### src/rtl/ps2_pkg.sv
// Shared PS/2 receive definitions: frame FSM encoding, prefix bytes and
// byte classification helpers used by the decoder and its input filter.
package ps2_pkg;

  localparam logic [1:0] ST_IDLE   = 2'd0;
  localparam logic [1:0] ST_DATA   = 2'd1;
  localparam logic [1:0] ST_PARITY = 2'd2;
  localparam logic [1:0] ST_STOP   = 2'd3;

  localparam logic [7:0] PS2_EXT_PREFIX = 8'hE0;
  localparam logic [7:0] PS2_BRK_PREFIX = 8'hF0;

  // start + 8 data + parity + stop
  localparam int PS2_FRAME_LEN = 11;
  localparam int PS2_DATA_BITS = PS2_FRAME_LEN - 3;

  localparam int FLT_CNT_W = 8;

  typedef enum logic [1:0] {
    BYTE_CODE = 2'd0,
    BYTE_EXT  = 2'd1,
    BYTE_BRK  = 2'd2
  } byte_kind_t;

  function automatic logic odd_parity_ok(input logic [7:0] d, input logic p);
    return ^{d, p};
  endfunction

  function automatic byte_kind_t classify_byte(input logic [7:0] b);
    byte_kind_t k;
    k = BYTE_CODE;
    if (b == PS2_EXT_PREFIX) begin
      k = BYTE_EXT;
    end else if (b == PS2_BRK_PREFIX) begin
      k = BYTE_BRK;
    end
    return k;
  endfunction

endpackage

### src/rtl/ps2_filter.sv
// Synchronises both PS/2 pins and debounces PS2_CLK; fall_tick pulses the cycle
// the filtered clock drops, FILTER_LEN+2 cycles after a clean raw falling edge.
module ps2_filter
  import ps2_pkg::*;
#(
  parameter int FILTER_LEN = 8
) (
  input  logic CLK,
  input  logic ARST,
  input  logic PS2_CLK,
  input  logic PS2_DATA,
  output logic data_s,
  output logic fall_tick
);

  localparam logic [FLT_CNT_W-1:0] FLT_LAST = FLT_CNT_W'(FILTER_LEN - 1);

  logic [1:0]           clk_sync;
  logic [1:0]           data_sync;
  logic                 clk_f;
  logic [FLT_CNT_W-1:0] flt_cnt;

  always_ff @(posedge CLK or posedge ARST) begin
    if (ARST) begin
      clk_sync  <= 2'b11;
      data_sync <= 2'b11;
      clk_f     <= 1'b1;
      flt_cnt   <= '0;
      fall_tick <= 1'b0;
    end else begin
      clk_sync  <= {clk_sync[0], PS2_CLK};
      data_sync <= {data_sync[0], PS2_DATA};
      fall_tick <= 1'b0;
      // Any sample matching the current level restarts the run.
      if (clk_sync[1] != clk_f) begin
        if (flt_cnt == FLT_LAST) begin
          clk_f     <= clk_sync[1];
          flt_cnt   <= '0;
          fall_tick <= clk_f;
        end else begin
          flt_cnt <= flt_cnt + 1'b1;
        end
      end else begin
        flt_cnt <= '0;
      end
    end
  end

  assign data_s = data_sync[1];

endmodule

### src/rtl/ps2_rx_decoder.sv
// PS/2 keyboard receiver: frames bytes, checks parity/stop, strips E0/F0 prefixes.
// Events and error pulses land one cycle after the stop-bit fall_tick; no backpressure.
module ps2_rx_decoder
  import ps2_pkg::*;
#(
  parameter int FILTER_LEN     = 8,
  parameter int TIMEOUT_CYCLES = 200000,
  parameter int CNT_W          = 18
) (
  input  logic       CLK,
  input  logic       ARST,
  input  logic       PS2_CLK,
  input  logic       PS2_DATA,
  output logic [7:0] CODE,
  output logic       EXT,
  output logic       KEYUP,
  output logic       CODE_VALID,
  output logic [3:0] HEX0,
  output logic [3:0] HEX1,
  output logic       ERR_PARITY,
  output logic       ERR_FRAME,
  output logic       ERR_TIMEOUT
);

  localparam logic [CNT_W-1:0] TO_LAST  = CNT_W'(TIMEOUT_CYCLES - 1);
  localparam logic [2:0]       BIT_LAST = 3'(PS2_DATA_BITS - 1);

  logic             data_s;
  logic             fall_tick;
  logic [1:0]       state;
  logic [2:0]       bitcnt;
  logic [7:0]       shreg;
  logic             par_bit;
  logic [CNT_W-1:0] to_cnt;
  logic             ext_pend;
  logic             brk_pend;
  logic             timeout_hit;

  ps2_filter #(
    .FILTER_LEN(FILTER_LEN)
  ) u_filter (
    .CLK      (CLK),
    .ARST     (ARST),
    .PS2_CLK  (PS2_CLK),
    .PS2_DATA (PS2_DATA),
    .data_s   (data_s),
    .fall_tick(fall_tick)
  );

  // A falling edge arriving on the expiry cycle keeps the frame alive.
  assign timeout_hit = (state != ST_IDLE) && (to_cnt == TO_LAST) && !fall_tick;

  always_ff @(posedge CLK or posedge ARST) begin
    if (ARST) begin
      to_cnt <= '0;
    end else if (state == ST_IDLE || fall_tick) begin
      to_cnt <= '0;
    end else begin
      to_cnt <= to_cnt + 1'b1;
    end
  end

  always_ff @(posedge CLK or posedge ARST) begin
    if (ARST) begin
      state       <= ST_IDLE;
      bitcnt      <= '0;
      shreg       <= '0;
      par_bit     <= 1'b0;
      ext_pend    <= 1'b0;
      brk_pend    <= 1'b0;
      CODE        <= '0;
      EXT         <= 1'b0;
      KEYUP       <= 1'b0;
      CODE_VALID  <= 1'b0;
      ERR_PARITY  <= 1'b0;
      ERR_FRAME   <= 1'b0;
      ERR_TIMEOUT <= 1'b0;
    end else begin
      CODE_VALID  <= 1'b0;
      ERR_PARITY  <= 1'b0;
      ERR_FRAME   <= 1'b0;
      ERR_TIMEOUT <= 1'b0;
      if (fall_tick) begin
        case (state)
          ST_IDLE: begin
            if (!data_s) begin
              state  <= ST_DATA;
              bitcnt <= '0;
            end
          end
          ST_DATA: begin
            shreg  <= {data_s, shreg[7:1]};
            bitcnt <= bitcnt + 1'b1;
            if (bitcnt == BIT_LAST) begin
              state <= ST_PARITY;
            end
          end
          ST_PARITY: begin
            par_bit <= data_s;
            state   <= ST_STOP;
          end
          ST_STOP: begin
            state <= ST_IDLE;
            if (!odd_parity_ok(shreg, par_bit)) begin
              ERR_PARITY <= 1'b1;
              ext_pend   <= 1'b0;
              brk_pend   <= 1'b0;
            end else if (!data_s) begin
              ERR_FRAME <= 1'b1;
              ext_pend  <= 1'b0;
              brk_pend  <= 1'b0;
            end else begin
              case (classify_byte(shreg))
                BYTE_EXT: ext_pend <= 1'b1;
                BYTE_BRK: brk_pend <= 1'b1;
                default: begin
                  CODE       <= shreg;
                  EXT        <= ext_pend;
                  KEYUP      <= brk_pend;
                  CODE_VALID <= 1'b1;
                  ext_pend   <= 1'b0;
                  brk_pend   <= 1'b0;
                end
              endcase
            end
          end
          default: state <= ST_IDLE;
        endcase
      end else if (timeout_hit) begin
        ERR_TIMEOUT <= 1'b1;
        state       <= ST_IDLE;
        ext_pend    <= 1'b0;
        brk_pend    <= 1'b0;
      end
    end
  end

  assign HEX0 = CODE[3:0];
  assign HEX1 = CODE[7:4];

endmodule

### config.mk
export PLATFORM = asap7
export DESIGN_NAME = ps2_rx_decoder
export DESIGN_NICKNAME = d
export VERILOG_FILES = /design/src/rtl/ps2_pkg.sv /design/src/rtl/ps2_filter.sv /design/src/rtl/ps2_rx_decoder.sv
export SDC_FILE = /design/constraint.sdc
export NUM_CORES = 1
export LEC_CHECK = 0
export ABC_CLOCK_PERIOD_IN_PS = 530
export BUFFER_PORTS_ARGS = -buffer_cell BUFx4_ASAP7_75t_R
export CAP_MARGIN = 20
export CORE_UTILIZATION = 50
export CORNER = TC
export DETAILED_ROUTE_END_ITERATION = 8
export PLACE_DENSITY = 0.8
export SYNTH_ARGS = -nofsm -noshare
export SYNTH_HDL_FRONTEND = slang
export SYNTH_SLANG_ARGS = --single-unit
### constraint.sdc
# times in ps, capacitances in fF
create_clock -name CLK -period 530 [get_ports CLK]
set_input_delay 53 -clock CLK [delete_from_list [all_inputs] [get_ports CLK]]
set_output_delay 53 -clock CLK [all_outputs]
set_load 5 [all_outputs]
### asap7_excerpts/config.mk
# From asap7/config.mk (excerpt)
# The design's config.mk overrides what is set with ?=.
export DONT_USE_CELLS          = *x1p*_ASAP7* *xp*_ASAP7*
export DONT_USE_CELLS          += SDF* ICG*
export PLACE_DENSITY ?= 0.60
export MIN_ROUTING_LAYER       ?= M2
export MIN_CLK_ROUTING_LAYER   ?= M4
export MAX_ROUTING_LAYER       ?= M7
### asap7_excerpts/tech.lef
# From asap7/lef/asap7_tech_1x_201209.lef (excerpt)
LAYER M1
  TYPE ROUTING ;
  DIRECTION VERTICAL ;
  PITCH 0.036 ;
  WIDTH 0.018 ;
END M1
LAYER M2
  TYPE ROUTING ;
  DIRECTION HORIZONTAL ;
  WIDTH 0.018 ;
  PITCH 0.045 0.036 ;
END M2
LAYER M3
  TYPE ROUTING ;
  DIRECTION VERTICAL ;
  PITCH 0.036 ;
  WIDTH 0.018 ;
END M3
LAYER M4
  TYPE ROUTING ;
  DIRECTION HORIZONTAL ;
  PITCH 0.048 ;
  WIDTH 0.024 ;
END M4
LAYER M5
  TYPE ROUTING ;
  DIRECTION VERTICAL ;
  PITCH 0.048 ;
  WIDTH 0.024 ;
END M5
LAYER M6
  TYPE ROUTING ;
  DIRECTION HORIZONTAL ;
  PITCH 0.064 ;
  WIDTH 0.032 ;
END M6
LAYER M7
  TYPE ROUTING ;
  DIRECTION VERTICAL ;
  PITCH 0.064 ;
  WIDTH 0.032 ;
  TYPE ROUTING ;
  DIRECTION VERTICAL ;
END M7
# From asap7/lef/asap7sc7p5t_28_R_1x_220121a.lef (excerpt)
SITE asap7sc7p5t
  CLASS CORE ;
  SIZE 0.054 BY 0.270 ;
END asap7sc7p5t
### asap7_excerpts/setRC.tcl
# From asap7/setRC.tcl (excerpt)
# kohm/um and fF/um, for estimates until the routed wires are extracted.
set_layer_rc -layer M2 -resistance 4.62311E-02 -capacitance 1.84542E-01
set_layer_rc -layer M3 -resistance 3.63251E-02 -capacitance 1.53955E-01
set_layer_rc -layer M4 -resistance 2.03083E-02 -capacitance 1.89434E-01
set_layer_rc -layer M5 -resistance 1.93005E-02 -capacitance 1.71593E-01
set_layer_rc -layer M6 -resistance 1.18619E-02 -capacitance 1.76146E-01
set_layer_rc -layer M7 -resistance 1.25311E-02 -capacitance 1.47030E-01
set_wire_rc -signal -resistance 3.23151E-02 -capacitance 1.73323E-01
set_wire_rc -clock -resistance 5.13971E-02 -capacitance 1.44549E-01
### asap7_excerpts/cells.lib
/* An excerpt, not the whole library; the values are those that the flow read. It holds, for a
   selection of cell families, the type with the most total area after synthesis (run 1). It also
   covers part of the worst setup path after synthesis (run 1). Some of that path's arcs have their
   delay table, with only the index points near the path's slews and loads. Where several tables fit
   an arc's edges, the slowest sets its delay; tables that set no delay on this path are left out.
   The other tables are samples, cut to their first index points. All files have the units and
   conditions of the first. Other cells, attributes and tables are omitted. */
/* asap7/lib/NLDM/asap7sc7p5t_AO_RVT_TT_nldm_211120.lib.gz */
library (asap7sc7p5t_AO_RVT_TT_nldm_211120) {
  delay_model : table_lookup;
  capacitive_load_unit (1,ff);
  leakage_power_unit : "1pW";
  time_unit : "1ps";
  voltage_unit : "1V";
  nom_temperature : 25;
  nom_voltage : 0.7;
  operating_conditions (PVT_0P7V_25C) {
    process : 1;
    temperature : 25;
    voltage : 0.7;
  }
  cell (AOI21x1_ASAP7_75t_R) {
    area : 0.11664;
    leakage_power () {
      value : 126.959;
    }
    pin (Y) {
      direction : output;
      function : "(!A1 * !B) + (!A2 * !B)";
    }
    pin (A1) {
      direction : input;
      capacitance : 1.11252;
    }
    pin (A2) {
      direction : input;
      capacitance : 0.963289;
    }
    pin (B) {
      direction : input;
      capacitance : 1.13437;
    }
  }
}
/* asap7/lib/NLDM/asap7sc7p5t_SEQ_RVT_TT_nldm_220123.lib */
library (asap7sc7p5t_SEQ_RVT_TT_nldm_220123) {
  lu_table_template (delay_template_7x7) {
    variable_1 : input_net_transition;
    variable_2 : total_output_net_capacitance;
  }
  power_lut_template (passive_power_template_7x1) {
    variable_1 : input_transition_time;
  }
  cell (DFFASRHQNx1_ASAP7_75t_R) {
    area : 0.37908;
    leakage_power () {
      value : 288.555;
    }
    pin (QN) {
      direction : output;
      function : "IQN";
      timing () {
        related_pin : "CLK";
        timing_sense : non_unate;
        timing_type : rising_edge;
        cell_fall (delay_template_7x7) {
          index_1 ("5, 10, 20");
          index_2 ("2.88, 5.76");
          values ( \
            "67.2161, 80.6453", \
            "68.9454, 82.3745", \
            "72.3062, 85.7377" \
          );
        }
      }
    }
    pin (CLK) {
      direction : input;
      capacitance : 0.462899;
      internal_power () {
        when : "(!D * !RESETN * !SETN * !QN)";
        rise_power (passive_power_template_7x1) {
          index_1 ("5, 10, 20");
          values ( \
            "0.267014, 0.264108, 0.259228" \
          );
        }
      }
    }
    pin (D) {
      direction : input;
      capacitance : 0.561679;
    }
    pin (RESETN) {
      direction : input;
      capacitance : 0.73979;
    }
    pin (SETN) {
      direction : input;
      capacitance : 1.07945;
    }
    ff (IQN,IQNN) {
      clear : "!SETN";
      clocked_on : "CLK";
      next_state : "!D";
      preset : "!RESETN";
    }
  }
}
/* asap7/lib/NLDM/asap7sc7p5t_SIMPLE_RVT_TT_nldm_211120.lib.gz */
library (asap7sc7p5t_SIMPLE_RVT_TT_nldm_211120) {
  lu_table_template (delay_template_7x7_x1) {
    variable_1 : input_net_transition;
    variable_2 : total_output_net_capacitance;
  }
  cell (AND2x2_ASAP7_75t_R) {
    area : 0.08748;
    pin (Y) {
      direction : output;
      function : "(A * B)";
      timing () {
        related_pin : "B";
        timing_sense : positive_unate;
        timing_type : combinational;
        cell_rise (delay_template_7x7_x1) {
          index_1 ("10, 20");
          index_2 ("1.44, 2.88, 5.76");
          values ( \
            "21.042, 24.6474, 30.9179", \
            "24.0901, 27.6689, 33.958" \
          );
        }
      }
    }
    pin (A) {
      direction : input;
      capacitance : 0.483326;
    }
    pin (B) {
      direction : input;
      capacitance : 0.526322;
    }
  }
  cell (AND3x1_ASAP7_75t_R) {
    area : 0.08748;
    leakage_power () {
      value : 100.76;
    }
    pin (Y) {
      direction : output;
      function : "(A * B * C)";
    }
    pin (A) {
      direction : input;
      capacitance : 0.589755;
    }
    pin (B) {
      direction : input;
      capacitance : 0.553015;
    }
    pin (C) {
      direction : input;
      capacitance : 0.55229;
    }
  }
  cell (NAND2x1_ASAP7_75t_R) {
    area : 0.08748;
    leakage_power () {
      value : 91.2355;
    }
    pin (Y) {
      direction : output;
      function : "(!A) + (!B)";
    }
    pin (A) {
      direction : input;
      capacitance : 0.990183;
    }
    pin (B) {
      direction : input;
      capacitance : 0.990331;
    }
  }
  cell (OR4x1_ASAP7_75t_R) {
    area : 0.10206;
    pin (Y) {
      direction : output;
      function : "(A) + (B) + (C) + (D)";
      timing () {
        related_pin : "D";
        timing_sense : positive_unate;
        timing_type : combinational;
        cell_fall (delay_template_7x7_x1) {
          index_1 ("10, 20, 40");
          index_2 ("0.72, 1.44, 2.88, 5.76");
          values ( \
            "37.6846, 41.7428, 48.3407, 59.393", \
            "39.549, 43.6281, 50.2253, 61.2706", \
            "42.9612, 47.0284, 53.5922, 64.6341" \
          );
        }
      }
    }
    pin (A) {
      direction : input;
      capacitance : 0.596175;
    }
    pin (B) {
      direction : input;
      capacitance : 0.551855;
    }
    pin (C) {
      direction : input;
      capacitance : 0.547777;
    }
    pin (D) {
      direction : input;
      capacitance : 0.567232;
    }
  }
  cell (OR5x1_ASAP7_75t_R) {
    area : 0.11664;
    pin (Y) {
      direction : output;
      function : "(A) + (B) + (C) + (D) + (E)";
      timing () {
        related_pin : "A";
        timing_sense : positive_unate;
        timing_type : combinational;
        cell_fall (delay_template_7x7_x1) {
          index_1 ("20, 40, 80");
          index_2 ("2.88, 5.76, 11.52");
          values ( \
            "51.4692, 63.3391, 83.8925", \
            "56.6735, 68.7139, 89.2753", \
            "66.1094, 78.1715, 98.5103" \
          );
        }
      }
      timing () {
        related_pin : "E";
        timing_sense : positive_unate;
        timing_type : combinational;
        cell_fall (delay_template_7x7_x1) {
          index_1 ("20, 40, 80");
          index_2 ("1.44, 2.88, 5.76");
          values ( \
            "52.9409, 60.2208, 72.0801", \
            "56.1852, 63.4548, 75.3126", \
            "61.1164, 68.4875, 80.4544" \
          );
        }
      }
    }
    pin (A) {
      direction : input;
      capacitance : 0.516661;
    }
    pin (B) {
      direction : input;
      capacitance : 0.469667;
    }
    pin (C) {
      direction : input;
      capacitance : 0.468006;
    }
    pin (D) {
      direction : input;
      capacitance : 0.468636;
    }
    pin (E) {
      direction : input;
      capacitance : 0.505944;
    }
  }
  cell (XNOR2x1_ASAP7_75t_R) {
    area : 0.17496;
    pin (Y) {
      direction : output;
      function : "(A * B) + (!A * !B)";
      timing () {
        related_pin : "B";
        timing_sense : negative_unate;
        timing_type : combinational;
        when : "!A";
        cell_rise (delay_template_7x7_x1) {
          index_1 ("10, 20, 40");
          index_2 ("0.72, 1.44");
          values ( \
            "11.5028, 14.4283", \
            "13.9732, 17.0987", \
            "17.5456, 21.2578" \
          );
        }
      }
    }
    pin (A) {
      direction : input;
      capacitance : 1.51956;
    }
    pin (B) {
      direction : input;
      capacitance : 1.51635;
    }
  }
}
; ---- Cells and area after synthesis (run 1), for the excerpt's cell types
[synth_cells_by_type]
columns = lib_cell, count, area_um2
row1 = DFFASRHQNx1, 62, 23.503
row2 = AND3x1, 34, 2.974
row3 = NAND2x1, 24, 2.100
row4 = AOI21x1, 15, 1.750
row5 = AND2x2, 10, 0.875
row6 = OR5x1, 4, 0.467
row7 = OR4x1, 3, 0.306
row8 = XNOR2x1, 1, 0.175
row9 = types not in the excerpt (15), 130, 11.343
row10 = total, 283, 43.492

; ---- Slew, load and delay along the worst setup path after synthesis (run 1)
; OpenSTA, ideal clock, no wires.
[synth_launch]
kind = flip-flop to flip-flop
launch_clk_at_ps = 0.0
[synth_arcs]
columns = lib_cell, arc, edge_in_out, input_slew_ps, fanout, output_load_fF, cell_delay_ps
row1 = DFFASRHQNx1, CLK to QN, rise to fall, 0.0, 5, 3.71, 69.4
row2 = OR5x1, A to Y, fall to fall, 43.4, 6, 4.14, 62.7
row3 = OR5x1, D to Y, fall to fall, 39.7, 5, 3.11, 64.1
row4 = OR5x1, E to Y, fall to fall, 33.1, 4, 3.09, 63.2
row5 = OR4x1, D to Y, fall to fall, 33.0, 2, 2.06, 48.6
row6 = XNOR2x1, B to Y, fall to rise, 23.5, 1, 0.53, 13.7
row7 = AND2x2, B to Y, rise to rise, 15.2, 1, 0.56, 20.4
[synth_capture]
t_arrival_ps = 342.2
required_ps = 511.2
setup_slack_ps = 169.0

==> results.py, run 1 <==
metrics = {
    "run_status": {
        "status": "completed",
    },
    "cts": {
        "htreeDepth": 3,
        "clk_latency_ps": 62,
        "cts_tree": "built",
        "cts_sinks": 62,
        "clkTransAtPathRegs_ps": 30,
        "cts_setup_buffers": 0,
        "cts_buffers": 9,
        "cts-root-buf": "BUFx2",
        "cts.path.max_buffers": 2,
    },
    "drt": {
        "vias": 2645,
        "wl_um": 637,
        "dr.pass1.iters": 3,
        "drc": 0,
        "wl_m3_um": 331,
        "ant_nets": 0,
        "dr_wl_m4_um": 59,
        "highest_layer": "M5",
        "initialDrtViolationCount": 67,
        "wl_m2_um": 238,
        "wire_per_inst_um": 1.45,
        "vias_per_cell": 6.04,
    },
    "global_route": {
        "track_usage_pct": 6.64,
        "grt_max_degree": 53,
        "grt-ovfl-total": 0,
        "first_global_vias": 2476,
        "grt_pass1_wl_um": 1100,
    },
    "setup_path": {
        "cp_num_buf_inv": 0,
        "path_delay_family": "simple AND/OR/NAND/NOR gates",
        "end_kind": "register",
        "path_depth": 6,
        "crit_slowest_cell": "DFFASRHQNx1",
        "worst_setup_path_start_kind": "register",
        "r2r_setup_slack_ps": 140,
        "worstPathCellList": "XNOR2x2 > XNOR2x2 > XNOR2x2 > OR4x1 > NAND2x1 > OA21x2",
        "path_common_cell": "XNOR2x2",
        "rr_worst_depth": 6,
        "cpPeakStageDelay_ps": 83,
        "worstPathArrival_ps": 434,
        "rr_endpoint": "CODE[4]$_DFFE_PP0P_",
        "timing.rr.start": "shreg[6]$_DFFE_PP0P_",
        "crit_start": "shreg[6]$_DFFE_PP0P_",
        "crit_end": "CODE[4]$_DFFE_PP0P_",
        "crit_required_ps": 574,
        "cp_max_fo": 11,
        "critical_path_class": "register to register",
    },
    "floorplanning": {
        "start_util_pct": 51.0,
        "die_w_um": 11.3,
        "placement_rows": 34,
        "io-pin-count": 26,
        "die-area_um2": 128,
        "die_y_um": 11.3,
        "core_area_um2": 85.3,
    },
    "synthesis": {
        "yosysSeqAreaShare_pct": 54.0,
        "synth_seq_cells": 62,
        "syn_area_per_cell_um2": 0.154,
        "syn_area_um2": 43.5,
        "yosys_warnings": 1,
        "syn_inst": 283,
        "yosysUniqueCellTypes": 23,
    },
    "cells_and_area": {
        "fillerInstances": 445,
        "multi_input_area_um2": 17.1,
        "nNetsFinal": 370,
        "seq_area_um2": 23.5,
        "antenna_cells": 0,
        "area_growth_pct": 17.7,
        "fin_cells": 438,
        "layout-drive-gt1-share_pct": 24.6,
    },
    "place": {
        "portBuffers": 25,
        "place_congestion": 0.578,
        "hpwl_um": 471,
        "dp_cells": 420,
        "dpl_worst_slack_ps": 149,
    },
    "pwr": {
        "p_per_area_mw_per_mm2": 3860,
        "ir_worst_vdd_mv": 1.12,
        "power_uw": 198,
        "p_leak_nw": 38.9,
    },
    "timing": {
        "hold_viol_final": 0,
        "maxSlewHeadroom_pct": 50.5,
        "setup_viol": 0,
        "hold_slack_ps": 13.1,
        "worst_pin_slew_ps": 158,
        "fin_skew_ps": 6.04,
        "period_share_pct": 73.6,
        "layout_setup_ws_ps": 140,
        "slew_violations": 0,
        "grt_setup_unrepaired": "no",
        "tns_ps": 0,
        "maxClockFrequency_mhz": 2560,
        "fin_crit_ps": 390,
    },
    "min_path": {
        "hold_path_class": "input pin to register",
    },
    "job": {
        "drv_cap": 0,
    },
}
-- metal layers --
metal	GRT usage, %	up-vias
M1	-	1024
M4	2.92	11
M3	13.6	120
M7	0	-
M5	1.53	0
M6	0	0
M2	14.5	1490
-- registers in the layout, summed over array words and instances, names as in the netlist, 2 cells and up --
signal,flops
u_filter.data_sync,2
state,2
to_cnt,18
CODE,8
bitcnt,3
u_filter.clk_sync,2
u_filter.flt_cnt,8
shreg,8
-- logic make-up (layout without fill, tap and decap cells) --
family | after synthesis | after routing | share of synthesized area [%]
and+or+nand+nor | 107 | 107 | 22.2
DFF | 62 | 62 | 54.0
buffers and inverters | 52 | 78 | 6.44
AOI/OAI and AO/OA | 45 | 45 | 11.3
xor gates and xnor gates | 16 | 16 | 5.93
other | 1 | 62 | 0.101
-- placed cells by master (no fill, tap or decap), types with 2 or more instances in the layout --
master,Yosys,routed
AND2x2,10,10
AND3x1,34,34
AND4x1,5,5
AO21x1,7,7
AOI21x1,15,15
BUFx10,0,3
BUFx2,18,13
BUFx4,0,25
DFFASRHQNx1,62,62
INVx1,34,33
INVx3,0,2
NAND2x1,24,24
NOR2x1,6,6
OA211x2,2,2
OA21x2,12,12
OAI21x1,8,8
OR2x2,7,7
OR3x1,13,13
OR4x1,3,3
OR5x1,4,4
TIEHIx1,1,62
XNOR2x2,8,8
XOR2x2,7,7
-- how the worst min path moves through the flow --
stage                     depth (start not counted)                               to                            start
final                                             2   u_filter.clk_sync[0]$_DFF_PP1_                          PS2_CLK
after global routing                              2  u_filter.data_sync[0]$_DFF_PP1_                         PS2_DATA
after CTS                                         2  u_filter.data_sync[0]$_DFF_PP1_                         PS2_DATA
after detailed placement                          1  u_filter.data_sync[1]$_DFF_PP1_  u_filter.data_sync[0]$_DFF_PP1_
after global placement                            1  u_filter.data_sync[1]$_DFF_PP1_  u_filter.data_sync[0]$_DFF_PP1_
after floorplan                                   0   u_filter.clk_sync[0]$_DFF_PP1_                          PS2_CLK
-- synth_stat cells --
library cell	n	share of area [%]
OA211x2	2	0.54
NAND3x1	1	0.37
NAND2x1	24	4.8
OR3x1	13	2.6
DFFASRHQNx1	62	54
OAI21x1	8	2.1
AND2x2	10	2.0
OR2x2	7	1.4
AO21x1	7	1.4
OA21x2	12	2.8
XNOR2x2	8	3.0
AND3x1	34	6.8
BUFx2	18	3.0
TIEHIx1	1	0.10
NOR2x1	6	1.2
OR5x1	4	1.1
OR4x1	3	0.70
XNOR2x1	1	0.40
XOR2x2	7	2.6
INVx1	34	3.4
AND4x1	5	1.2
OAI22x1	1	0.34
AOI21x1	15	4.0
-- stage by stage --
step | util, % | instance area (µm²)
6_report | 60.0 | 51.2
3_5_place_dp | 58.0 | 49.5
4_1_cts | 60.0 | 51.2
2_1_floorplan | - | 46.2
5_1_grt | 60.0 | 51.2
3_3_place_gp | 58.0 | 49.5
-- power breakdown --
group          internal, mW  switching [mW]
sequential           0.0836         0.00394
clock                0.0438          0.0475
combinational       0.00805          0.0108
total                 0.135          0.0622
-- layout make-up --
type | instances | area share, %
Multi-Input combinational cell | 168 | 33.5
Tie cell | 62 | 5.30
Timing Repair Buffer | 29 | 5.58
Clock buffer | 13 | 2.62
Inverter | 34 | 2.93
Sequential cell | 62 | 45.9
Tap cell | 68 | 3.87
Clock inverter | 2 | 0.285
-- repair_timing --
action                                 in CTS  in global routing
endpoints found under the hold margin       7                  0
hold buffers                                3                  0
resized for setup                           0                  0
-- worst reg2reg max path, stage delays in order, from the launching register on --
cell and delay [ps]:
DFFASRHQNx1 83, XNOR2x2 44, XNOR2x2 30, XNOR2x2 42
OR4x1 65, NAND2x1 70, OA21x2 39
Note: power is estimated with default switching activity, not from simulation.
==> inputs of run 2 (changes only) <==
--- a/config.mk
+++ b/config.mk
@@ -5,13 +5,14 @@
 export SDC_FILE = /design/constraint.sdc
 export NUM_CORES = 1
 export LEC_CHECK = 0
-export ABC_CLOCK_PERIOD_IN_PS = 530
+export ABC_AREA = 1
+export ABC_CLOCK_PERIOD_IN_PS = 320
 export BUFFER_PORTS_ARGS = -buffer_cell BUFx4_ASAP7_75t_R
 export CAP_MARGIN = 20
 export CORE_UTILIZATION = 50
 export CORNER = TC
 export DETAILED_ROUTE_END_ITERATION = 8
-export PLACE_DENSITY = 0.8
+export PLACE_DENSITY = 0.82
 export SYNTH_ARGS = -nofsm -noshare
 export SYNTH_HDL_FRONTEND = slang
 export SYNTH_SLANG_ARGS = --single-unit
==> constraint.sdc (replaced) <==
# times in ps, capacitances in fF
create_clock -name CLK -period 320 [get_ports CLK]
set_input_delay 32 -clock CLK [delete_from_list [all_inputs] [get_ports CLK]]
set_output_delay 32 -clock CLK [all_outputs]
set_load 5 [all_outputs]
==> run 2 against run 1 <==
  * Register-to-register slack lost 130 ps
  * First-iteration DRC count shrank 4.5%
  * Final area rose by 14%
  * Clock-buffer cell count increased by 1
  * Total power up 69%
  * Via count grew 22%
  * Core utilization up 0.61 points
  * Worst setup slack lost 130 ps
  * Clock power rose by 65%
  * Routed wire length is 17% higher
  * Clock skew is 0.43 ps lower
==> results.py, run 2 <==
metrics = {
    "run_status": {
        "status": "completed",
    },
    "synthesis": {
        "yosysTopAreaCell": "DFFASRHQNx1",
        "yosys_warnings": 1,
        "syn_area_per_cell_um2": 0.140,
        "async_reset_ff_share_pct": 100,
        "yosysSeqAreaShare_pct": 47.1,
        "synthTopCellsByArea": "DFFASRHQNx1, NOR2x1, INVx1",
        "ys.flop_type": "DFFASRHQNx1",
        "netlist.area_leader.share_pct": 47.1,
        "yosysUniqueCellTypes": 31,
        "synth_most_common_cell": "INVx1",
        "syn_inst": 356,
        "synth_seq_cells": 62,
        "synth_common_cells": "INVx1, DFFASRHQNx1, NOR2x1, AND3x1, NAND2x1",
        "syn_area_um2": 49.9,
    },
    "setup_path": {
        "worst_setup_path_start_kind": "register",
        "timing.rr.start": "shreg[2]$_DFFE_PP0P_",
        "end_kind": "register",
        "rr_worst_depth": 8,
        "r2r_setup_slack_ps": 12,
        "crit_slowest_cell": "DFFASRHQNx1",
        "critical_path_class": "register to register",
        "cp_num_buf_inv": 1,
        "rr_endpoint": "CODE[7]$_DFFE_PP0P_",
        "crit_required_ps": 363,
        "path_delay_family": "flip-flops",
        "cpPeakStageDelay_ps": 90,
        "worstPathCellList": "XOR2x1 > NAND2x1 > NAND3x1 > AOI21x1 > NOR2x2 > BUFx3 > AO21x1 > NAND2x2",
        "cp_max_fo": 13,
        "worstPathArrival_ps": 351,
        "path_depth": 8,
    },
    "place": {
        "place_congestion": 0.533,
        "hpwl_um": 575,
        "portBuffers": 25,
        "dpl_worst_slack_ps": 9.38,
        "placed_cell_area_um2": 56.6,
        "dp_cells": 507,
    },
    "timing": {
        "worst_pin_slew_ps": 157,
        "fin_crit_ps": 308,
        "setup_viol": 0,
        "hold_viol_final": 0,
        "fin_skew_ps": 5.62,
        "grt_setup_unrepaired": "no",
        "period_share_pct": 96.4,
        "tns_ps": 0,
        "slew_violations": 0,
        "maxSlewHeadroom_pct": 51.0,
        "maxClockFrequency_mhz": 3240,
        "layout_setup_ws_ps": 11.6,
    },
    "floorplanning": {
        "die_y_um": 12.0,
        "die_w_um": 12.0,
        "placement_rows": 36,
        "start_util_pct": 51.7,
        "core_area_um2": 96.6,
        "io-pin-count": 26,
        "die-area_um2": 144,
    },
    "drt": {
        "highest_layer": "M5",
        "wl_um": 748,
        "vias": 3228,
        "dr_wl_m4_um": 53,
        "wl_m3_um": 370,
        "initialDrtViolationCount": 64,
        "wire_per_inst_um": 1.42,
        "vias_per_cell": 6.13,
        "dr.pass1.iters": 2,
        "ant_nets": 0,
        "drc": 0,
        "wl_m2_um": 306,
    },
    "cells_and_area": {
        "antenna_cells": 0,
        "largest_reg_flops": 18,
        "layout_commonest_cell": "INVx1",
        "layout_common_cells": "INVx1, DFFASRHQNx1, TIEHIx1, NOR2x1",
        "area_growth_pct": 17.3,
        "fin_cells": 527,
        "final_core_util_pct": 60.6,
        "design_area_um2": 58.6,
        "layout-drive-gt1-share_pct": 22.4,
        "nNetsFinal": 456,
        "top_register": "to_cnt",
    },
    "cts": {
        "cts.path.max_buffers": 2,
        "cts-root-buf": "BUFx2",
        "cts_tree": "built",
        "cts_sinks": 62,
        "clk_latency_ps": 61,
        "ctsResizeCount": 0,
        "clkTransAtPathRegs_ps": 30,
        "htreeDepth": 3,
        "cts_buffers": 9,
    },
    "pwr": {
        "ir_worst_vdd_mv": 2.19,
        "p_leak_nw": 44.5,
        "p_per_area_mw_per_mm2": 5700,
    },
    "global_route": {
        "first_global_vias": 3019,
        "grt_max_degree": 33,
        "grt-ovfl-total": 0,
        "track_usage_pct": 6.81,
        "grt_pass1_wl_um": 1320,
    },
    "job": {
        "drv_cap": 0,
    },
    "min_path": {
        "hold_path_class": "input pin to async pin",
    },
}
run 2: cell types whose count changed after synthesis, sizes merged, moves of 3 or more:
cell / before / now
INV: 34 / 64
OR5: 4 / 0
XNOR2: 9 / 3
NAND2: 24 / 45
AND3: 34 / 31
OR2: 7 / 0
NOR2: 6 / 41
NAND3: 1 / 5
OR3: 13 / 2
AO21: 7 / 22
AND5: 0 / 3
AOI21: 15 / 11
run 2: worst max path at each step:
| stage | to | from |
|---|---|---|
| after global routing | KEYUP$_DFFE_PP0P_ | shreg[2]$_DFFE_PP0P_ |
| after detailed placement | CODE[7]$_DFFE_PP0P_ | shreg[2]$_DFFE_PP0P_ |
| after CTS | CODE[7]$_DFFE_PP0P_ | shreg[2]$_DFFE_PP0P_ |
| after global placement | EXT$_DFFE_PP0P_ | shreg[2]$_DFFE_PP0P_ |
| final | CODE[7]$_DFFE_PP0P_ | shreg[2]$_DFFE_PP0P_ |
| after floorplan | CODE[1]$_DFFE_PP0P_ | shreg[6]$_DFFE_PP0P_ |
run 2: final cells by class:
cell class | instances | area [µm²]
inverter | 64 | 2.81
timing repair buffer | 40 | 3.92
clock buffer | 14 | 1.46
fill | 531 | 38.0
tap | 72 | 2.10
sequential | 62 | 23.5
multi-input combinational | 213 | 22.1
tie | 62 | 2.71
run 2: logic make-up after synthesis:
kind of cell / Yosys count / synth area share, %
AO/OA/AOI/OAI: 58 / 12.0
XOR/XNOR: 8 / 2.69
buffers and inverters: 80 / 8.64
flip-flops: 62 / 47.1
other: 1 / 0.0876
AND/OR/NAND/NOR: 147 / 29.5
run 2: metal layers:
metal | global-route usage (%) | vias up
M6 | 0 | 0
M1 | - | 1240
M2 | 16.3 | 1822
M4 | 1.63 | 17
M5 | 2.44 | 0
M3 | 13.1 | 149
M7 | 0 | -
run 2: where the power goes:
part / switching [mW] / total, mW / leakage [nW] / internal [mW]
Clock: 0.0756 / 0.151 / 1.71 / 0.0752
Combinational: 0.0231 / 0.0364 / 33.9 / 0.0132
Sequential: 0.00625 / 0.147 / 8.89 / 0.140
Total: 0.105 / 0.334 / 44.5 / 0.229
run 2: repair_timing:
| item | CTS | global route |
|---|---|---|
| endpoints found under the hold margin | 2 | 0 |
| endpoints found under the setup margin | 0 | 9 |
| setup buffers | 0 | 2 |
| hold buffers | 4 | 0 |
run 2: per-stage QoR:
| stage | hold slack (ps) | power (mW) |
|---|---|---|
| finish | 5.79 | 0.334 |
| global route | 3.15 | 0.346 |
| CTS | 6.81 | 0.336 |
| detailed placement | 44.6 | 0.187 |
| global placement | 44.5 | 0.186 |
| floorplan | 21.6 | 0.181 |
run 2: worst reg2reg max path, stage delays in order, from the launching register on:
cell	delay (ps)
DFFASRHQNx1	90
XOR2x1	42
NAND2x1	27
NAND3x1	15
AOI21x1	22
NOR2x2	17
BUFx3	31
AO21x1	32
NAND2x2	14
==> inputs of run 3 (changes only) <==
--- a/config.mk
+++ b/config.mk
@@ -12,7 +12,7 @@
 export CORE_UTILIZATION = 50
 export CORNER = TC
 export DETAILED_ROUTE_END_ITERATION = 8
-export PLACE_DENSITY = 0.82
+export PLACE_DENSITY_LB_ADDON = 0.2
 export SYNTH_ARGS = -nofsm -noshare
 export SYNTH_HDL_FRONTEND = slang
 export SYNTH_SLANG_ARGS = --single-unit
==> run 3 against run 2 <==
  * Sequential share of layout area increased by 0.16 points
  * Non-clock buffer count fell by 3
  * Global-route usage decreased by 0.086 points
  * Largest cell class unchanged
==> results.py, run 3 (synthesis results as in run 2) <==
metrics = {
    "run_status": {
        "status": "completed",
    },
    "cts": {
        "cts_sinks": 62,
        "cts.path.max_buffers": 2,
        "ctsResizeCount": 0,
        "cts_tree": "built",
        "cts-root-buf": "BUFx2",
        "htreeDepth": 3,
        "clkTransAtPathRegs_ps": 32,
        "ctsHoldBuffers": 4,
        "cts_setup_buffers": 0,
        "cts_buffers": 9,
        "clk_latency_ps": 62,
    },
    "setup_path": {
        "critical_path_class": "register to register",
        "worstPathCellList": "XOR2x1 > NAND2x1 > NAND3x1 > AOI21x1 > NOR2x2 > BUFx3 > AO21x1 > NAND2x2",
        "crit_end": "EXT$_DFFE_PP0P_",
        "path_depth": 8,
        "timing.rr.start": "shreg[0]$_DFFE_PP0P_",
        "end_kind": "register",
        "rr_endpoint": "EXT$_DFFE_PP0P_",
        "worst_setup_path_start_kind": "register",
        "r2r_setup_slack_ps": 16,
        "cp_num_buf_inv": 1,
        "crit_start": "shreg[0]$_DFFE_PP0P_",
        "crit_slowest_cell": "DFFASRHQNx1",
        "cp_max_fo": 13,
        "path_delay_family": "flip-flops",
        "rr_worst_depth": 8,
        "worstPathArrival_ps": 347,
        "crit_required_ps": 364,
        "cpPeakStageDelay_ps": 91,
    },
    "floorplanning": {
        "die_w_um": 12.0,
        "placement_rows": 36,
        "io-pin-count": 26,
        "core_area_um2": 96.6,
        "die_y_um": 12.0,
        "start_util_pct": 51.7,
        "die-area_um2": 144,
    },
    "cells_and_area": {
        "final_core_util_pct": 60.4,
        "area_growth_pct": 16.9,
        "top_register": "to_cnt",
        "layout_commonest_cell": "INVx1",
        "fillerInstances": 533,
        "design_area_um2": 58.3,
        "nNetsFinal": 453,
        "antenna_cells": 0,
        "layout-drive-gt1-share_pct": 22.1,
        "largest_reg_flops": 18,
        "layout_common_cells": "INVx1, DFFASRHQNx1, TIEHIx1, NOR2x1",
    },
    "timing": {
        "grt_setup_unrepaired": "no",
        "worst_pin_slew_ps": 138,
        "period_share_pct": 94.9,
        "maxSlewHeadroom_pct": 56.7,
        "fin_skew_ps": 6.57,
        "slew_violations": 0,
        "maxClockFrequency_mhz": 3290,
        "hold_viol_final": 0,
        "setup_viol": 0,
        "hold_slack_ps": 4.46,
        "fin_crit_ps": 304,
        "tns_ps": 0,
    },
    "job": {
        "drv_cap": 0,
    },
    "min_path": {
        "hold_path_class": "input pin to async pin",
    },
    "drt": {
        "vias": 3096,
        "initialDrtViolationCount": 47,
        "wire_per_inst_um": 1.42,
        "ant_nets": 0,
        "wl_um": 746,
        "vias_per_cell": 5.90,
        "dr.pass1.iters": 3,
        "drc": 0,
    },
    "place": {
        "place_congestion": 0.529,
        "portBuffers": 25,
        "hpwl_um": 573,
        "placed_cell_area_um2": 56.5,
    },
    "pwr": {
        "power_uw": 339,
        "p_leak_nw": 43.8,
        "ir_worst_vdd_mv": 2.42,
        "p_per_area_mw_per_mm2": 5820,
    },
    "global_route": {
        "first_global_vias": 2924,
        "grt-ovfl-total": 0,
        "grt_max_degree": 34,
        "track_usage_pct": 6.72,
        "grt_pass1_wl_um": 1300,
    },
}
run 3: cell count changes in the layout (fill, tap and decap cells not counted):
cell,previous run,this run
BUFx3,9,7
BUFx2,14,13
INVx4,0,1
INVx3,0,1
BUFx6f,2,1
run 3: through the flow:
step	worst slack, ps	cells
2_1_floorplan	14.6	417
6_report	16.4	525
5_1_grt	5.50	525
3_3_place_gp	27.4	506
4_1_cts	15.1	525
3_5_place_dp	20.7	506
run 3: final cells by class:
type	instances	area [µm²]	share of cell area, %
Sequential cell	62	23.5	40.3
Multi-Input combinational cell	213	22.1	37.8
Timing Repair Buffer	37	3.60	6.17
Inverter	64	2.81	4.82
Tie cell	62	2.71	4.65
Tap cell	72	2.10	3.60
Clock buffer	13	1.39	2.37
Clock inverter	2	0.160	0.275
run 3: worst min-delay path by stage:
| stage | endpoint | slack [ps] | depth (start not counted) |
|---|---|---|---|
| floorplan | u_filter.clk_sync[0]$_DFF_PP1_ | 22 | 0 |
| global placement | u_filter.data_sync[0]$_DFF_PP1_ | 45 | 1 |
| detailed placement | u_filter.data_sync[0]$_DFF_PP1_ | 45 | 1 |
| CTS | u_filter.flt_cnt[6]$_DFF_PP0_ | 3 | 2 |
| global route | u_filter.clk_sync[0]$_DFF_PP1_ | 1 | 3 |
| finish | u_filter.flt_cnt[6]$_DFF_PP0_ | 4 | 2 |
run 3: routing by layer:
metal  wire length, µm  GRT usage [%]  vias to the layer above
M6                   0              0                        0
M7                   0              0                        -
M1                   -              -                     1236
M4                  59           2.04                       12
M5                  12           1.94                        0
M3                 358           13.0                      127
M2                 316           16.0                     1721
run 3: power by group:
group | switching, mW | total (mW) | internal (mW)
clock | 0.0819 | 0.157 | 0.0750
sequential | 0.00618 | 0.146 | 0.140
combinational | 0.0228 | 0.0360 | 0.0132
total | 0.111 | 0.339 | 0.228
run 3: worst reg2reg max path: stages (launching register included):
cell and delay (ps):
DFFASRHQNx1 91, XOR2x1 40, NAND2x1 26, NAND3x1 15
AOI21x1 22, NOR2x2 15, BUFx3 30, AO21x1 33
NAND2x2 14
